File: src/rtl/arm_pkg.sv
// Shared types and constants for the reduced ARM core IRQ entry path.
package arm_pkg;

  typedef enum logic [2:0] {
    S_IDLE,
    S_WAIT_BOUND,
    S_WR_LR,
    S_WR_PSR,
    S_REDIRECT
  } irq_state_t;

  localparam int CPSR_I = 7;
  localparam int CPSR_F = 6;
  localparam int CPSR_T = 5;
  localparam int CPSR_MODE_HI = 4;

  localparam logic [4:0] CPSR_MODE_USR = 5'b10000;
  localparam logic [4:0] CPSR_MODE_IRQ = 5'b10010;
  localparam logic [4:0] CPSR_MODE_SVC = 5'b10011;

  localparam logic [3:0] LR_IDX = 4'd14;

endpackage

File: src/rtl/arm_irq_sequencer_if.sv
// Write-back bundle driven by the IRQ sequencer onto RF, PSRs and PC load.
interface arm_irq_sequencer_if;

  logic        stall;
  logic        rf_we;
  logic [3:0]  rf_waddr;
  logic        rf_bank_irq;
  logic [31:0] rf_wdata;
  logic        spsr_we;
  logic [31:0] spsr_wdata;
  logic        cpsr_we;
  logic [31:0] cpsr_wdata;
  logic        pc_load;
  logic [31:0] pc_target;
  logic        irq_ack;
  logic        busy;
  logic [15:0] irq_latency;

  modport master (
    output stall, rf_we, rf_waddr, rf_bank_irq, rf_wdata,
    output spsr_we, spsr_wdata, cpsr_we, cpsr_wdata,
    output pc_load, pc_target, irq_ack, busy, irq_latency
  );

  modport slave (
    input stall, rf_we, rf_waddr, rf_bank_irq, rf_wdata,
    input spsr_we, spsr_wdata, cpsr_we, cpsr_wdata,
    input pc_load, pc_target, irq_ack, busy, irq_latency
  );

endinterface

File: src/rtl/arm_irq_sync.sv
// Multi-flop synchronizer for the asynchronous nIRQ line, resets deasserted.
module arm_irq_sync #(
  parameter int SYNC_STAGES = 2
) (
  input  logic clk,
  input  logic reset,
  input  logic d,
  output logic q
);

  logic [SYNC_STAGES-1:0] ff;

  always_ff @(posedge clk or negedge reset) begin
    if (!reset) ff <= '1;
    else        ff <= {ff[SYNC_STAGES-2:0], d};
  end

  assign q = ff[SYNC_STAGES-1];

endmodule

File: src/rtl/arm_irq_sequencer.sv
// IRQ entry sequencer: LR_irq, SPSR/CPSR update, PC redirect to vector.
// Optional IRQ_LATENCY_CNT_EN adds an entry-latency counter.
module arm_irq_sequencer
  import arm_pkg::*;
#(
  parameter logic [31:0] VECTOR_ADDR = 32'h0000_0018,
  parameter int          SYNC_STAGES = 2,
  parameter logic [4:0]  MODE_IRQ    = CPSR_MODE_IRQ
) (
  input  logic        clk,
  input  logic        reset,
  input  logic        nirq,
  input  logic        inst_boundary,
  input  logic [31:0] cur_pc,
  input  logic [31:0] cur_cpsr,
  arm_irq_sequencer_if.master bus
);

  irq_state_t  state, nxt;
  logic        irq_sync;
  logic        irq_req;
  logic        capture;
  logic [31:0] saved_pc;
  logic [31:0] saved_cpsr;

  arm_irq_sync #(.SYNC_STAGES(SYNC_STAGES)) u_sync (
    .clk   (clk),
    .reset (reset),
    .d     (nirq),
    .q     (irq_sync)
  );

  assign irq_req = ~irq_sync & ~cur_cpsr[CPSR_I];

  always_ff @(posedge clk or negedge reset) begin
    if (!reset) begin
      state      <= S_IDLE;
      saved_pc   <= '0;
      saved_cpsr <= '0;
    end else begin
      state <= nxt;
      if (capture) begin
        saved_pc   <= cur_pc;
        saved_cpsr <= cur_cpsr;
      end
    end
  end

  always_comb begin
    nxt     = state;
    capture = 1'b0;
    unique case (state)
      S_IDLE, S_WAIT_BOUND: begin
        if (irq_req && inst_boundary) begin
          nxt     = S_WR_LR;
          capture = 1'b1;
        end else if (irq_req) begin
          nxt = S_WAIT_BOUND;
        end else begin
          nxt = S_IDLE;
        end
      end
      S_WR_LR:    nxt = S_WR_PSR;
      S_WR_PSR:   nxt = S_REDIRECT;
      S_REDIRECT: nxt = S_IDLE;
      default:    nxt = S_IDLE;
    endcase
  end

  // Outputs decode only registered state so no input reaches them.
  always_comb begin
    bus.stall       = 1'b0;
    bus.rf_we       = 1'b0;
    bus.rf_waddr    = 4'd0;
    bus.rf_bank_irq = 1'b0;
    bus.rf_wdata    = 32'd0;
    bus.spsr_we     = 1'b0;
    bus.spsr_wdata  = 32'd0;
    bus.cpsr_we     = 1'b0;
    bus.cpsr_wdata  = 32'd0;
    bus.pc_load     = 1'b0;
    bus.pc_target   = 32'd0;
    bus.irq_ack     = 1'b0;
    bus.busy        = (state != S_IDLE);
    unique case (state)
      S_WR_LR: begin
        bus.stall       = 1'b1;
        bus.rf_we       = 1'b1;
        bus.rf_waddr    = LR_IDX;
        bus.rf_bank_irq = 1'b1;
        bus.rf_wdata    = saved_pc + 32'd4;
      end
      S_WR_PSR: begin
        bus.stall      = 1'b1;
        bus.spsr_we    = 1'b1;
        bus.spsr_wdata = saved_cpsr;
        bus.cpsr_we    = 1'b1;
        bus.cpsr_wdata = {saved_cpsr[31:8], 1'b1,
                          saved_cpsr[CPSR_F], 1'b0, MODE_IRQ};
      end
      S_REDIRECT: begin
        bus.stall     = 1'b1;
        bus.pc_load   = 1'b1;
        bus.pc_target = VECTOR_ADDR;
        bus.irq_ack   = 1'b1;
      end
      default: ;
    endcase
  end

`ifdef IRQ_LATENCY_CNT_EN
  logic [15:0] lat_cnt;
  logic [15:0] lat_q;
  logic [15:0] lat_inc;

  assign lat_inc = (lat_cnt == 16'hFFFF) ? lat_cnt : lat_cnt + 16'd1;

  // Snapshot includes the REDIRECT cycle itself.
  always_ff @(posedge clk or negedge reset) begin
    if (!reset) begin
      lat_cnt <= '0;
      lat_q   <= '0;
    end else begin
      if (state == S_IDLE && nxt != S_IDLE) lat_cnt <= '0;
      else if (state != S_IDLE)             lat_cnt <= lat_inc;
      if (state == S_REDIRECT)              lat_q   <= lat_inc;
    end
  end

  assign bus.irq_latency = lat_q;
`else
  assign bus.irq_latency = 16'h0;
`endif

endmodule

File: src/flat_wrapper.sv
// flat-port wrapper written by rule: the top's interface ports become plain ports
module arm_irq_sequencer_flat import arm_pkg::*;
#(
  parameter logic [31:0] VECTOR_ADDR = 32'h0000_0018,
  parameter int          SYNC_STAGES = 2,
  parameter logic [4:0]  MODE_IRQ    = CPSR_MODE_IRQ
)
  (clk, reset, nirq, inst_boundary, cur_pc, cur_cpsr, bus_stall, bus_rf_we, bus_rf_waddr, bus_rf_bank_irq, bus_rf_wdata, bus_spsr_we, bus_spsr_wdata, bus_cpsr_we, bus_cpsr_wdata, bus_pc_load, bus_pc_target, bus_irq_ack, bus_busy, bus_irq_latency);
  arm_irq_sequencer_if bus_i ();
  input  logic clk;
  input  logic reset;
  input  logic nirq;
  input  logic inst_boundary;
  input  logic [31:0] cur_pc;
  input  logic [31:0] cur_cpsr;
  output wire logic [$bits(bus_i.stall)-1:0] bus_stall;
  output wire logic [$bits(bus_i.rf_we)-1:0] bus_rf_we;
  output wire logic [$bits(bus_i.rf_waddr)-1:0] bus_rf_waddr;
  output wire logic [$bits(bus_i.rf_bank_irq)-1:0] bus_rf_bank_irq;
  output wire logic [$bits(bus_i.rf_wdata)-1:0] bus_rf_wdata;
  output wire logic [$bits(bus_i.spsr_we)-1:0] bus_spsr_we;
  output wire logic [$bits(bus_i.spsr_wdata)-1:0] bus_spsr_wdata;
  output wire logic [$bits(bus_i.cpsr_we)-1:0] bus_cpsr_we;
  output wire logic [$bits(bus_i.cpsr_wdata)-1:0] bus_cpsr_wdata;
  output wire logic [$bits(bus_i.pc_load)-1:0] bus_pc_load;
  output wire logic [$bits(bus_i.pc_target)-1:0] bus_pc_target;
  output wire logic [$bits(bus_i.irq_ack)-1:0] bus_irq_ack;
  output wire logic [$bits(bus_i.busy)-1:0] bus_busy;
  output wire logic [$bits(bus_i.irq_latency)-1:0] bus_irq_latency;
  assign bus_stall = bus_i.stall;
  assign bus_rf_we = bus_i.rf_we;
  assign bus_rf_waddr = bus_i.rf_waddr;
  assign bus_rf_bank_irq = bus_i.rf_bank_irq;
  assign bus_rf_wdata = bus_i.rf_wdata;
  assign bus_spsr_we = bus_i.spsr_we;
  assign bus_spsr_wdata = bus_i.spsr_wdata;
  assign bus_cpsr_we = bus_i.cpsr_we;
  assign bus_cpsr_wdata = bus_i.cpsr_wdata;
  assign bus_pc_load = bus_i.pc_load;
  assign bus_pc_target = bus_i.pc_target;
  assign bus_irq_ack = bus_i.irq_ack;
  assign bus_busy = bus_i.busy;
  assign bus_irq_latency = bus_i.irq_latency;
  arm_irq_sequencer #(.VECTOR_ADDR(VECTOR_ADDR), .SYNC_STAGES(SYNC_STAGES), .MODE_IRQ(MODE_IRQ)) u_core (.clk(clk), .reset(reset), .nirq(nirq), .inst_boundary(inst_boundary), .cur_pc(cur_pc), .cur_cpsr(cur_cpsr), .bus(bus_i));
endmodule
File: config.mk
export PLATFORM = asap7
export DESIGN_NAME = arm_irq_sequencer_flat
export DESIGN_NICKNAME = d
export VERILOG_FILES = /design/src/rtl/arm_pkg.sv /design/src/rtl/arm_irq_sequencer_if.sv /design/src/rtl/arm_irq_sync.sv /design/src/rtl/arm_irq_sequencer.sv /design/src/flat_wrapper.sv
export SDC_FILE = /design/constraint.sdc
export NUM_CORES = 1
export LEC_CHECK = 0
export BUFFER_PORTS_ARGS = -buffer_cell BUFx2_ASAP7_75t_R
export CORE_MARGIN = 1
export CORE_UTILIZATION = 30
export CORNER = BC
export DETAILED_ROUTE_END_ITERATION = 8
export GPL_TIMING_DRIVEN = 1
export PLACE_DENSITY = 0.66
export RECOVER_POWER = 50
export SLEW_MARGIN = 20
export SYNTH_ARGS = -nofsm -noshare
export SYNTH_HDL_FRONTEND = slang
export SYNTH_SLANG_ARGS = --single-unit
File: constraint.sdc
# times in ps, capacitances in fF
create_clock -name clk -period 246 [get_ports clk]
set_input_delay 49.2 -clock clk [delete_from_list [all_inputs] [get_ports clk]]
set_output_delay 49.2 -clock clk [all_outputs]
set_load 0.5 [all_outputs]
# Yosys cells after proc, flatten, opt, wreduce, memory -nomap -nowiden
# Cells that the tools add are included.
[totals] reg_bits=69 inputBits=68 out_inout_bits=156 elab_cells=31
[op_classes] n_addsub=1 eq_ne=4 mux=14 n_bitwise=3 n_reduce_logical=5
[op_table] cell="32-bit 2-to-1 mux" n=3
[op_table] cell="32-bit by 3-bit adder with 32-bit output, second input constant" n=1
[op_table] cell="3-bit one-hot mux with 3 select lines" n=1
[op_table] cell="1-bit 2-to-1 mux" n=7
[op_table] cell="3-bit by 2-bit equality test with 1-bit output, second input constant" n=2
[op_table] cell="5-bit 2-to-1 mux" n=1
[op_table] cell="4-bit 2-to-1 mux" n=1
[op_table] cell="3-bit by 1-bit equality test with 1-bit output, second input constant" n=1
[op_table] cell="3-bit equality test, second input constant" n=1
[op_table] cell="3-bit logical NOT" n=1
[op_table] cell="3-bit 2-to-1 mux" n=1
[op_table] cell="3-bit nonzero test" n=1
[op_table] cell="3-bit OR reduction" n=1
[op_table] cell="1-bit inverter" n=2
[op_table] cell="2-bit OR reduction" n=1
[op_table] cell="1-bit bitwise AND" n=1
[op_table] cell="1-bit logical AND" n=1

# Longest topological paths before layout
# Gate-level depths: netlist of the first run.
[depth] word_depth=5 mapped_depth=8 ltp_nobuf=5

# Cells and area by module
# From an unflattened synthesis of the first run, not the netlist that was laid out.
[hier_totals] cells_unflattened=465 area_unflattened_um2=59.982
[by_module_without_submodules] module="arm_irq_sequencer" instances=1 cells_per_inst=460 area_per_inst_um2=59.034
[by_module_without_submodules] module="arm_irq_sync" instances=1 cells_per_inst=5 area_per_inst_um2=0.948

# Least setup slack after synthesis of the first run
# No wires, ideal clock.
[synth_path] path_kind="register to output" startpoint="register u_core.saved_pc[2]" endpoint="output bus_rf_wdata[21]" t_arrival_ps=223.6 required_time_ps=196.8 slack_ps=-26.8 stages_incl_launch_ff=8 path_cell_list="DFFASRHQNx1 -> OR5x2 -> OR3x1 -> BUFx6f -> OR4x1 -> BUFx6f -> OR3x1 -> AND3x2"
[synth_via] elab_chain_len=2
[synth_rtl] element="from (decl)" line_no="arm_irq_sequencer.sv:23" rtl="logic [31:0] saved_pc;"
[synth_rtl] element="from (signal assigned)" line_no="arm_irq_sequencer.sv:43" rtl="saved_pc <= cur_pc;"
[synth_rtl] element="32-bit by 3-bit adder with 32-bit output" line_no="arm_irq_sequencer.sv:91" rtl="bus.rf_wdata = saved_pc + 32'd4;"
[synth_rtl] element="32-bit 2-to-1 mux" line_no="arm_irq_sequencer.sv:85" rtl="unique case (state)"
[synth_rtl] element="to (decl)" line_no="flat_wrapper.sv:20" rtl="output wire logic [$bits(bus_i.rf_wdata)-1:0] bus_rf_wdata;"
# Every way passes these cells.

# Final worst setup path of the first run
[layout_path] startpoint="register u_core.saved_pc[2]" endpoint="output bus_rf_wdata[29]"
# Same word-level chain as after synthesis.

==> summary.txt, run 1 <==
Power and ir drop
  • Power per cell area: 30700 nW/um^2
  • Peak supply drop: 6.05 mV
  • Static Leak: 49.5 nW

Layout
  • Register area: approximately 26 sq um
  • Diode count: 0
  • Layout fillers: 987
  • Nets@finish: 783
  • Area Overhead vs Synth: 43.3%
  • Area occupied by multi-input gates: between 20 and 30 sq um
  • Share of cells above drive strength 1: 45.0%

Synthesis
  • Netlist Area Pre-Place: 59.7 sq um
  • Cell taking the most area after synthesis: DFFASRHQNx1
  • Yosys Warn Count: 1
  • Post-synthesis cell type count: 27
  • Yosys top cell area share: between 40% and 50%
  • Post-synthesis sequential area ratio: 43.8%
  • Flops & latches, synth: 69
  • Top cells by area, synth: DFFASRHQNx1, NOR2x1, BUFx2, AO21x1, OAI21x1
  • Synth Area per Inst: around 0.13 sq um
  • Synth Instances: 459

Die
  • Starting Density: between 30% and 40%
  • Row Count: 51
  • CORE AREA: 193 sq um
  • Die outline area: 260 sq um
  • Ports: 224
  • Die width: 16.1 microns
  • Height of the die: approximately 16 microns

Setup path
  • Critical path peak fanout: 6
  • Critical path origin: u_core.saved_pc[2]$_DFFE_PN0P_
  • CP Capture Type: output pin
  • Crit path kind: register to output pin
  • Worst path arrival time: between 200 and 300 ps
  • R2r endpoint: u_core.saved_cpsr[28]$_DFFE_PN0P_
  • Reg2Reg Depth: 4
  • Worst R2R Start: u_core.state[1]$_DFF_PN0_
  • Reg2reg setup slack: roughly 53 ps
  • CP Cell Sequence: OR5x2 -> OR3x1 -> BUFx3 -> OR3x4 -> OAI21x1 -> AND3x1 -> BUFx3
  • Most frequent CP cell: BUFx3
  • Crit path launch type: register
  • Worst endpoint required time: about 200 ps
  • CP max stage delay: ~44 ps
  • CP max-delay cell: DFFASRHQNx1
  • Critical Path End: bus_rf_wdata[29]

Global route
  • Vias in the first global route: 4552
  • Largest net degree at the start of global routing: 31
  • Gr usage total: under 10%
  • Overflow after GRT: 0
  • Global-route wire length before repair: 2.29 mm

Clock network
  • Root buffer cell: BUFx4
  • CTS tree: done
  • CTS clk-pin slew, worst paths: 17 ps
  • CTS Sinks: slightly below 70
  • Clock Path Buffers: 2
  • Clock H-tree levels: 3
  • TritonCTS buffer count: 9
  • Clk Latency, worst-skew pair: 48 ps

Placement
  • Post-DP HPWL: between 1 and 1.5 mm
  • Pre-CTS setup slack: -11.7 ps
  • GP Congestion: 0.562
  • Count of input and output buffers: between 150 and 200

Routing
  • DRC viols: 0
  • WL final: 1.54 mm
  • M4 routed WL: 207 microns
  • Drt pass-1 iters: 3
  • Routed wl M3: 665 microns
  • Highest Signal Layer: M5
  • WL/cell: 1.87 microns
  • Post-route ant nets: 0
  • Vias per cell: 5.86
  • Routed via count: between 4000 and 5000
  • Initial drt markers: 112
  • DRT M2 WL: roughly 550 microns

Status
  • Failing checks: setup timing
  • Outcome: complete, but fails checks

STA
  • Setup violators final: just under 100
  • FMAX: 3290 MHz
  • TNS Setup: -2372 ps
  • Final hold vios: 0
  • Fin Clk Skew: just over 4 ps
  • Slew HR: 64.3%
  • Clock period minus worst slack: 304 ps
  • Slew @ Worst Pin: 114 ps
  • Max-slew violations: 0
  • Tcrit/Tclk final: 124%
  • Final setup margin: -58.3 ps
  • RSZ-0062 raised after global routing: true

Job
  • # Max-Cap Violations: 0

Min path
  • Worst Hold Class: primary input to asynchronous set/reset pin
==> cells in the mapped netlist <==
cell type    instances
TIELOx1              1
NOR2x1              94
AND3x1              19
AND2x2               3
OR5x1                1
OR4x1                9
BUFx2              109
AND4x1               1
OR3x4                3
OA211x2              5
AOI21x1              5
OR5x2                1
XOR2x2               1
NAND2x1             17
OAI21x1             15
INVx1                9
TIEHIx1              1
AND3x2               1
OR2x4                4
OR3x1               12
BUFx3                3
OA21x2               5
OR4x2                2
DFFASRHQNx1         69
BUFx6f               2
AO21x1              62
OR2x2                5
==> metal layers <==
metal | track usage [%] | vias to the layer above
M1 | - | 1809
M2 | 15.0 | 2536
M3 | 12.2 | 344
M4 | 4.14 | 126
M5 | 3.42 | 0
M6 | 0 | 0
M7 | 0 | -
==> worst min-delay path by stage <==
stage                                             start                         endpoint  slack, ps  cells after the start
after floorplan                                   reset    u_core.u_sync.ff[0]$_DFF_PN1_         23                      0
after global placement    u_core.u_sync.ff[0]$_DFF_PN1_    u_core.u_sync.ff[1]$_DFF_PN1_         31                      1
after detailed placement  u_core.u_sync.ff[0]$_DFF_PN1_    u_core.u_sync.ff[1]$_DFF_PN1_         32                      1
after CTS                                          nirq    u_core.u_sync.ff[0]$_DFF_PN1_         10                      2
after global routing                               nirq    u_core.u_sync.ff[0]$_DFF_PN1_          7                      2
final                                             reset  u_core.saved_pc[11]$_DFFE_PN0P_         10                      1
==> sequential cells by signal, indices dropped and copies added, names as in the netlist <==
signal	flops
u_core.state	3
u_core.saved_pc	32
u_core.saved_cpsr	32
u_core.u_sync.ff	2
==> cells by family (layout without fill, tap and decap cells) <==
| group | after synthesis | after routing | synth area share, % |
|---|---|---|---|
| compound gates | 92 | 92 | 14.8 |
| xor+xnor | 1 | 1 | 0.268 |
| buf+inv | 123 | 266 | 14.9 |
| flops | 69 | 69 | 43.8 |
| other cells | 2 | 120 | 0.146 |
| simple gates | 172 | 172 | 26.1 |
==> timing repair <==
item	CTS	global route
endpoints found under the setup margin	86	97
pin swaps	31	15
hold endpoints to repair	1	0
setup buffers	13	3
cloned	3	2
hold buffers	1	0
gates resized for setup	78	103
==> area by class of cell <==
cell class                      count  area share, %
Sequential cell                    69           30.6
Inverter                            9          0.545
Multi-Input combinational cell    265           31.6
Timing Repair Buffer              241           25.5
Tap cell                          102           3.48
Tie cell                          120           6.13
Clock buffer                       14           1.99
Clock inverter                      2          0.187
==> worst max-delay path: cells and delay by family (launching register included) <==
| kind | cells | cell delay (ps) |
|---|---|---|
| AO/OA/AOI/OAI | 1 | 10 |
| buffers and inverters | 2 | 32 |
| AND/OR/NAND/NOR | 4 | 121 |
| flip-flops | 1 | 44 |
==> stage by stage <==
| step | instance area (sq um) | cells | power [W] | hold slack, ps | utilization (%) |
|---|---|---|---|---|---|
| after floorplan | 65.0 | 577 | 0.00169 | 23.4 | - |
| after global routing | 85.6 | 822 | 0.00272 | 7.00 | 44.3 |
| final | 85.6 | 822 | 0.00262 | 9.79 | 44.3 |
| after detailed placement | 77.0 | 787 | 0.00205 | 31.6 | 39.8 |
| after global placement | 77.0 | 787 | 0.00205 | 31.2 | 39.8 |
| after CTS | 82.2 | 819 | 0.00250 | 9.78 | 42.5 |
==> where the power goes <==
group,internal (W),switching (W),total [W],leakage (nW)
registers,0.000721,0.000226,0.000947,7.92
clock network,0.000175,0.000154,0.000328,1.49
logic,0.000784,0.000564,0.00135,40.1
==> placed cells by master (no fill, tap or decap), types with 3 or more instances in the layout <==
cell,n
BUFx3,128
BUFx2,84
DFFASRHQNx1,69
TIEHIx1,69
NOR2x1,62
AO21x1,62
TIELOx1,51
NOR2x2,32
BUFx6f,30
AND3x1,19
OAI21x1,15
NAND2x1,15
OR3x1,10
OR4x1,9
BUFx4,9
INVx1,8
AOI21x1,5
OA211x2,5
OA21x2,5
OR2x2,4
OR2x6,4
OR3x4,3
AND2x4,3
(Power assumes the default switching activity.)
==> run 2: changes to the inputs <==
--- a/config.mk
+++ b/config.mk
@@ -11,8 +11,10 @@
 export CORNER = BC
 export DETAILED_ROUTE_END_ITERATION = 8
 export GPL_TIMING_DRIVEN = 1
+export HOLD_SLACK_MARGIN = 12.0
 export PLACE_DENSITY = 0.66
 export RECOVER_POWER = 50
+export SKIP_LAST_GASP = 1
 export SLEW_MARGIN = 20
 export SYNTH_ARGS = -nofsm -noshare
 export SYNTH_HDL_FRONTEND = slang
==> run 2 against run 1 <==
  * The flow still finishes with violations (setup timing)
  * Fmax about the same
  * First-iteration DRC count increased by 27%
  * Cell count increased by 6.4%
  * Sequential share of layout area decreased by 1.3 points
  * Sequential power about the same
  * Global-route usage increased by 0.095 points
  * Critical path type unchanged
  * Largest cell class unchanged
  * Largest power group unchanged
==> summary.txt, run 2 (synthesized netlist as in run 1, its figures left out) <==
STA
  • TNS Setup: -2431 ps (-59.1 ps)
  • Final hold vios: 0 (unchanged)
  • RSZ-0062 raised after global routing: true
  • Final setup margin: -58.2 ps (+0.183 ps)
  • Tcrit/Tclk final: 124% (about the same)
  • FMAX: 3290 MHz (about the same)
  • Max-slew violations: 0 (unchanged)
  • Clock period minus worst slack: 304 ps (-0.183 ps)
  • Fin Clk Skew: 3.91 ps (-0.120 ps)
  • Slew HR: 64.0% (-0.33 points)
  • Setup violators final: 97 (unchanged)
  • Slew @ Worst Pin: 115 ps (+1.06 ps)

Power and ir drop
  • Peak supply drop: 6.04 mV (-0.21%)
  • Power per cell area: 29600 nW/um^2 (-3.6%)
  • Static Leak: 51.6 nW (+4.2%)

Die
  • Die width: 16.1 microns (unchanged)
  • CORE AREA: 193 sq um (unchanged)
  • Starting Density: 30.9% (unchanged)
  • Die outline area: 260 sq um (unchanged)
  • Height of the die: 16.1 microns (unchanged)
  • Ports: 224 (unchanged)
  • Row Count: 51 (unchanged)

Global route
  • Gr usage total: 7.07% (+0.095 points)
  • Largest net degree at the start of global routing: 31 (unchanged)
  • Overflow after GRT: 0 (unchanged)
  • Vias in the first global route: 4652 (+2.2%)
  • Global-route wire length before repair: 2.33 mm (+1.7%)

Setup path
  • Critical path peak fanout: 6 (unchanged)
  • Most frequent CP cell: BUFx3
  • CP Cell Sequence: OR5x2 -> OR3x1 -> BUFx3 -> OR3x4 -> OAI21x1 -> AND3x1 -> BUFx3
  • Worst endpoint required time: 197 ps (about the same)
  • CP max-delay cell: DFFASRHQNx1
  • Worst R2R Start: u_core.state[1]$_DFF_PN0_
  • CP Capture Type: output pin
  • Crit path launch type: register
  • Crit path kind: register to output pin
  • Worst path arrival time: 255 ps (about the same)
  • Critical path origin: u_core.saved_pc[2]$_DFFE_PN0P_
  • CP max stage delay: 44 ps (about the same)

Routing
  • Drt pass-1 iters: 2 (-1)
  • Routed via count: 5068 (+5.3%)
  • Vias per cell: 5.79 (-1.1%)
  • Post-route ant nets: 0 (unchanged)
  • DRC viols: 0 (unchanged)
  • DRT M2 WL: 570 microns (+3.6%)
  • Routed wl M3: 713 microns (+7.2%)
  • M4 routed WL: 201 microns (-2.9%)
  • WL final: 1.59 mm (+3.6%)
  • WL/cell: 1.82 microns (-2.6%)
  • Initial drt markers: 142 (+27%)

Placement
  • Post-DP Area: 77.0 sq um (unchanged)
  • GP Congestion: 0.562 (unchanged)
  • Count of input and output buffers: 172 (unchanged)
  • Post-DP HPWL: 1.17 mm (unchanged)

Status
  • Outcome: complete, but fails checks
  • Failing checks: setup timing

Layout
  • Most frequent cells in the layout: BUFx2, BUFx3, DFFASRHQNx1, TIEHIx1
  • Nets@finish: 836 (+6.8%)
  • Cell area after layout: 89.3 sq um (+4.4%)
  • Area Overhead vs Synth: 49.6%
  • Registers with the most flip-flops: u_core.saved_cpsr x32, u_core.saved_pc x32, u_core.state x3
  • Diode count: 0 (unchanged)
  • Commonest non-fill, non-tap cell in the layout: BUFx2
  • Share of cells above drive strength 1: 48.8% (+3.8 points)

Clock network
  • CTS tree: done
  • Clk Latency, worst-skew pair: 48 ps (about the same)
  • CTS clk-pin slew, worst paths: 17 ps (about the same)
  • Root buffer cell: BUFx4
  • TritonCTS buffer count: 9 (unchanged)
  • Clock Path Buffers: 2 (unchanged)
  • Clock H-tree levels: 3 (unchanged)
  • CTS Sinks: 69 (unchanged)

Min path
  • Worst Hold Class: primary input to register
  • HP Start: cur_pc[2]

Job
  • # Max-Cap Violations: 0 (unchanged)
==> run 2: layer usage <==
layer	global-route usage (%)	part of all wire [%]
M5	3.35	6.7
M2	15.1	36
M7	0	0
M4	4.03	13
M6	0	0
M3	12.6	45
==> run 2: repair_timing <==
action | in CTS | in global routing
hold endpoints to repair | 24 | 29
hold buffers | 25 | 29
setup buffers | 13 | 3
gates resized for setup | 58 | 118
pin swaps | 28 | 20
setup endpoints to repair | 86 | 97
cloned | 3 | 2
==> run 2: area by class of cell <==
class	instances	area, sq um
inverters	9	0.467
well taps	102	2.97
clock buffers	14	1.71
multi-input cells	265	27.0
clock inverters	2	0.160
repair buffers	294	25.6
flip-flops and latches	69	26.2
tie cells	120	5.25
fillers	986	104
==> run 2: stage by stage <==
step / total power (W) / worst slack [ps] / util [%] / hold slack, ps / cells
2_1_floorplan: 0.00169 / -26.5 / - / 23.4 / 577
3_3_place_gp: 0.00205 / -10.4 / 39.8 / 31.2 / 787
3_5_place_dp: 0.00205 / -11.7 / 39.8 / 31.6 / 787
4_1_cts: 0.00249 / -59.8 / 43.3 / 12.1 / 843
5_1_grt: 0.00274 / -65.9 / 46.2 / 12.0 / 875
6_report: 0.00264 / -58.2 / 46.2 / 14.8 / 875
==> run 2: where the power goes <==
part           internal, W  total [W]  switching, W
Clock             0.000175   0.000328      0.000154
Sequential        0.000721   0.000947      0.000226
Combinational     0.000795    0.00137      0.000571
==> run 2: final timing paths <==
check                                                    endpoint  slack [ps]  cells past startpoint
worst min-delay path               u_core.saved_pc[2]$_DFFE_PN0P_          15                      2
max in group asynchronous        u_core.saved_cpsr[7]$_DFFE_PN0P_         135                      3
min in group asynchronous         u_core.saved_pc[11]$_DFFE_PN0P_          22                      2
worst max register to register  u_core.saved_cpsr[28]$_DFFE_PN0P_          53                      4
worst max-delay path                             bus_rf_wdata[29]         -58                      7
worst min register to register      u_core.u_sync.ff[1]$_DFF_PN1_          31                      1
==> run 2: critical path: cells and delay by family, from the launching register on <==
family          cells  cell delay (ps)
flops               1               44
buf+inv             2               33
compound gates      1               10
simple gates        4              121
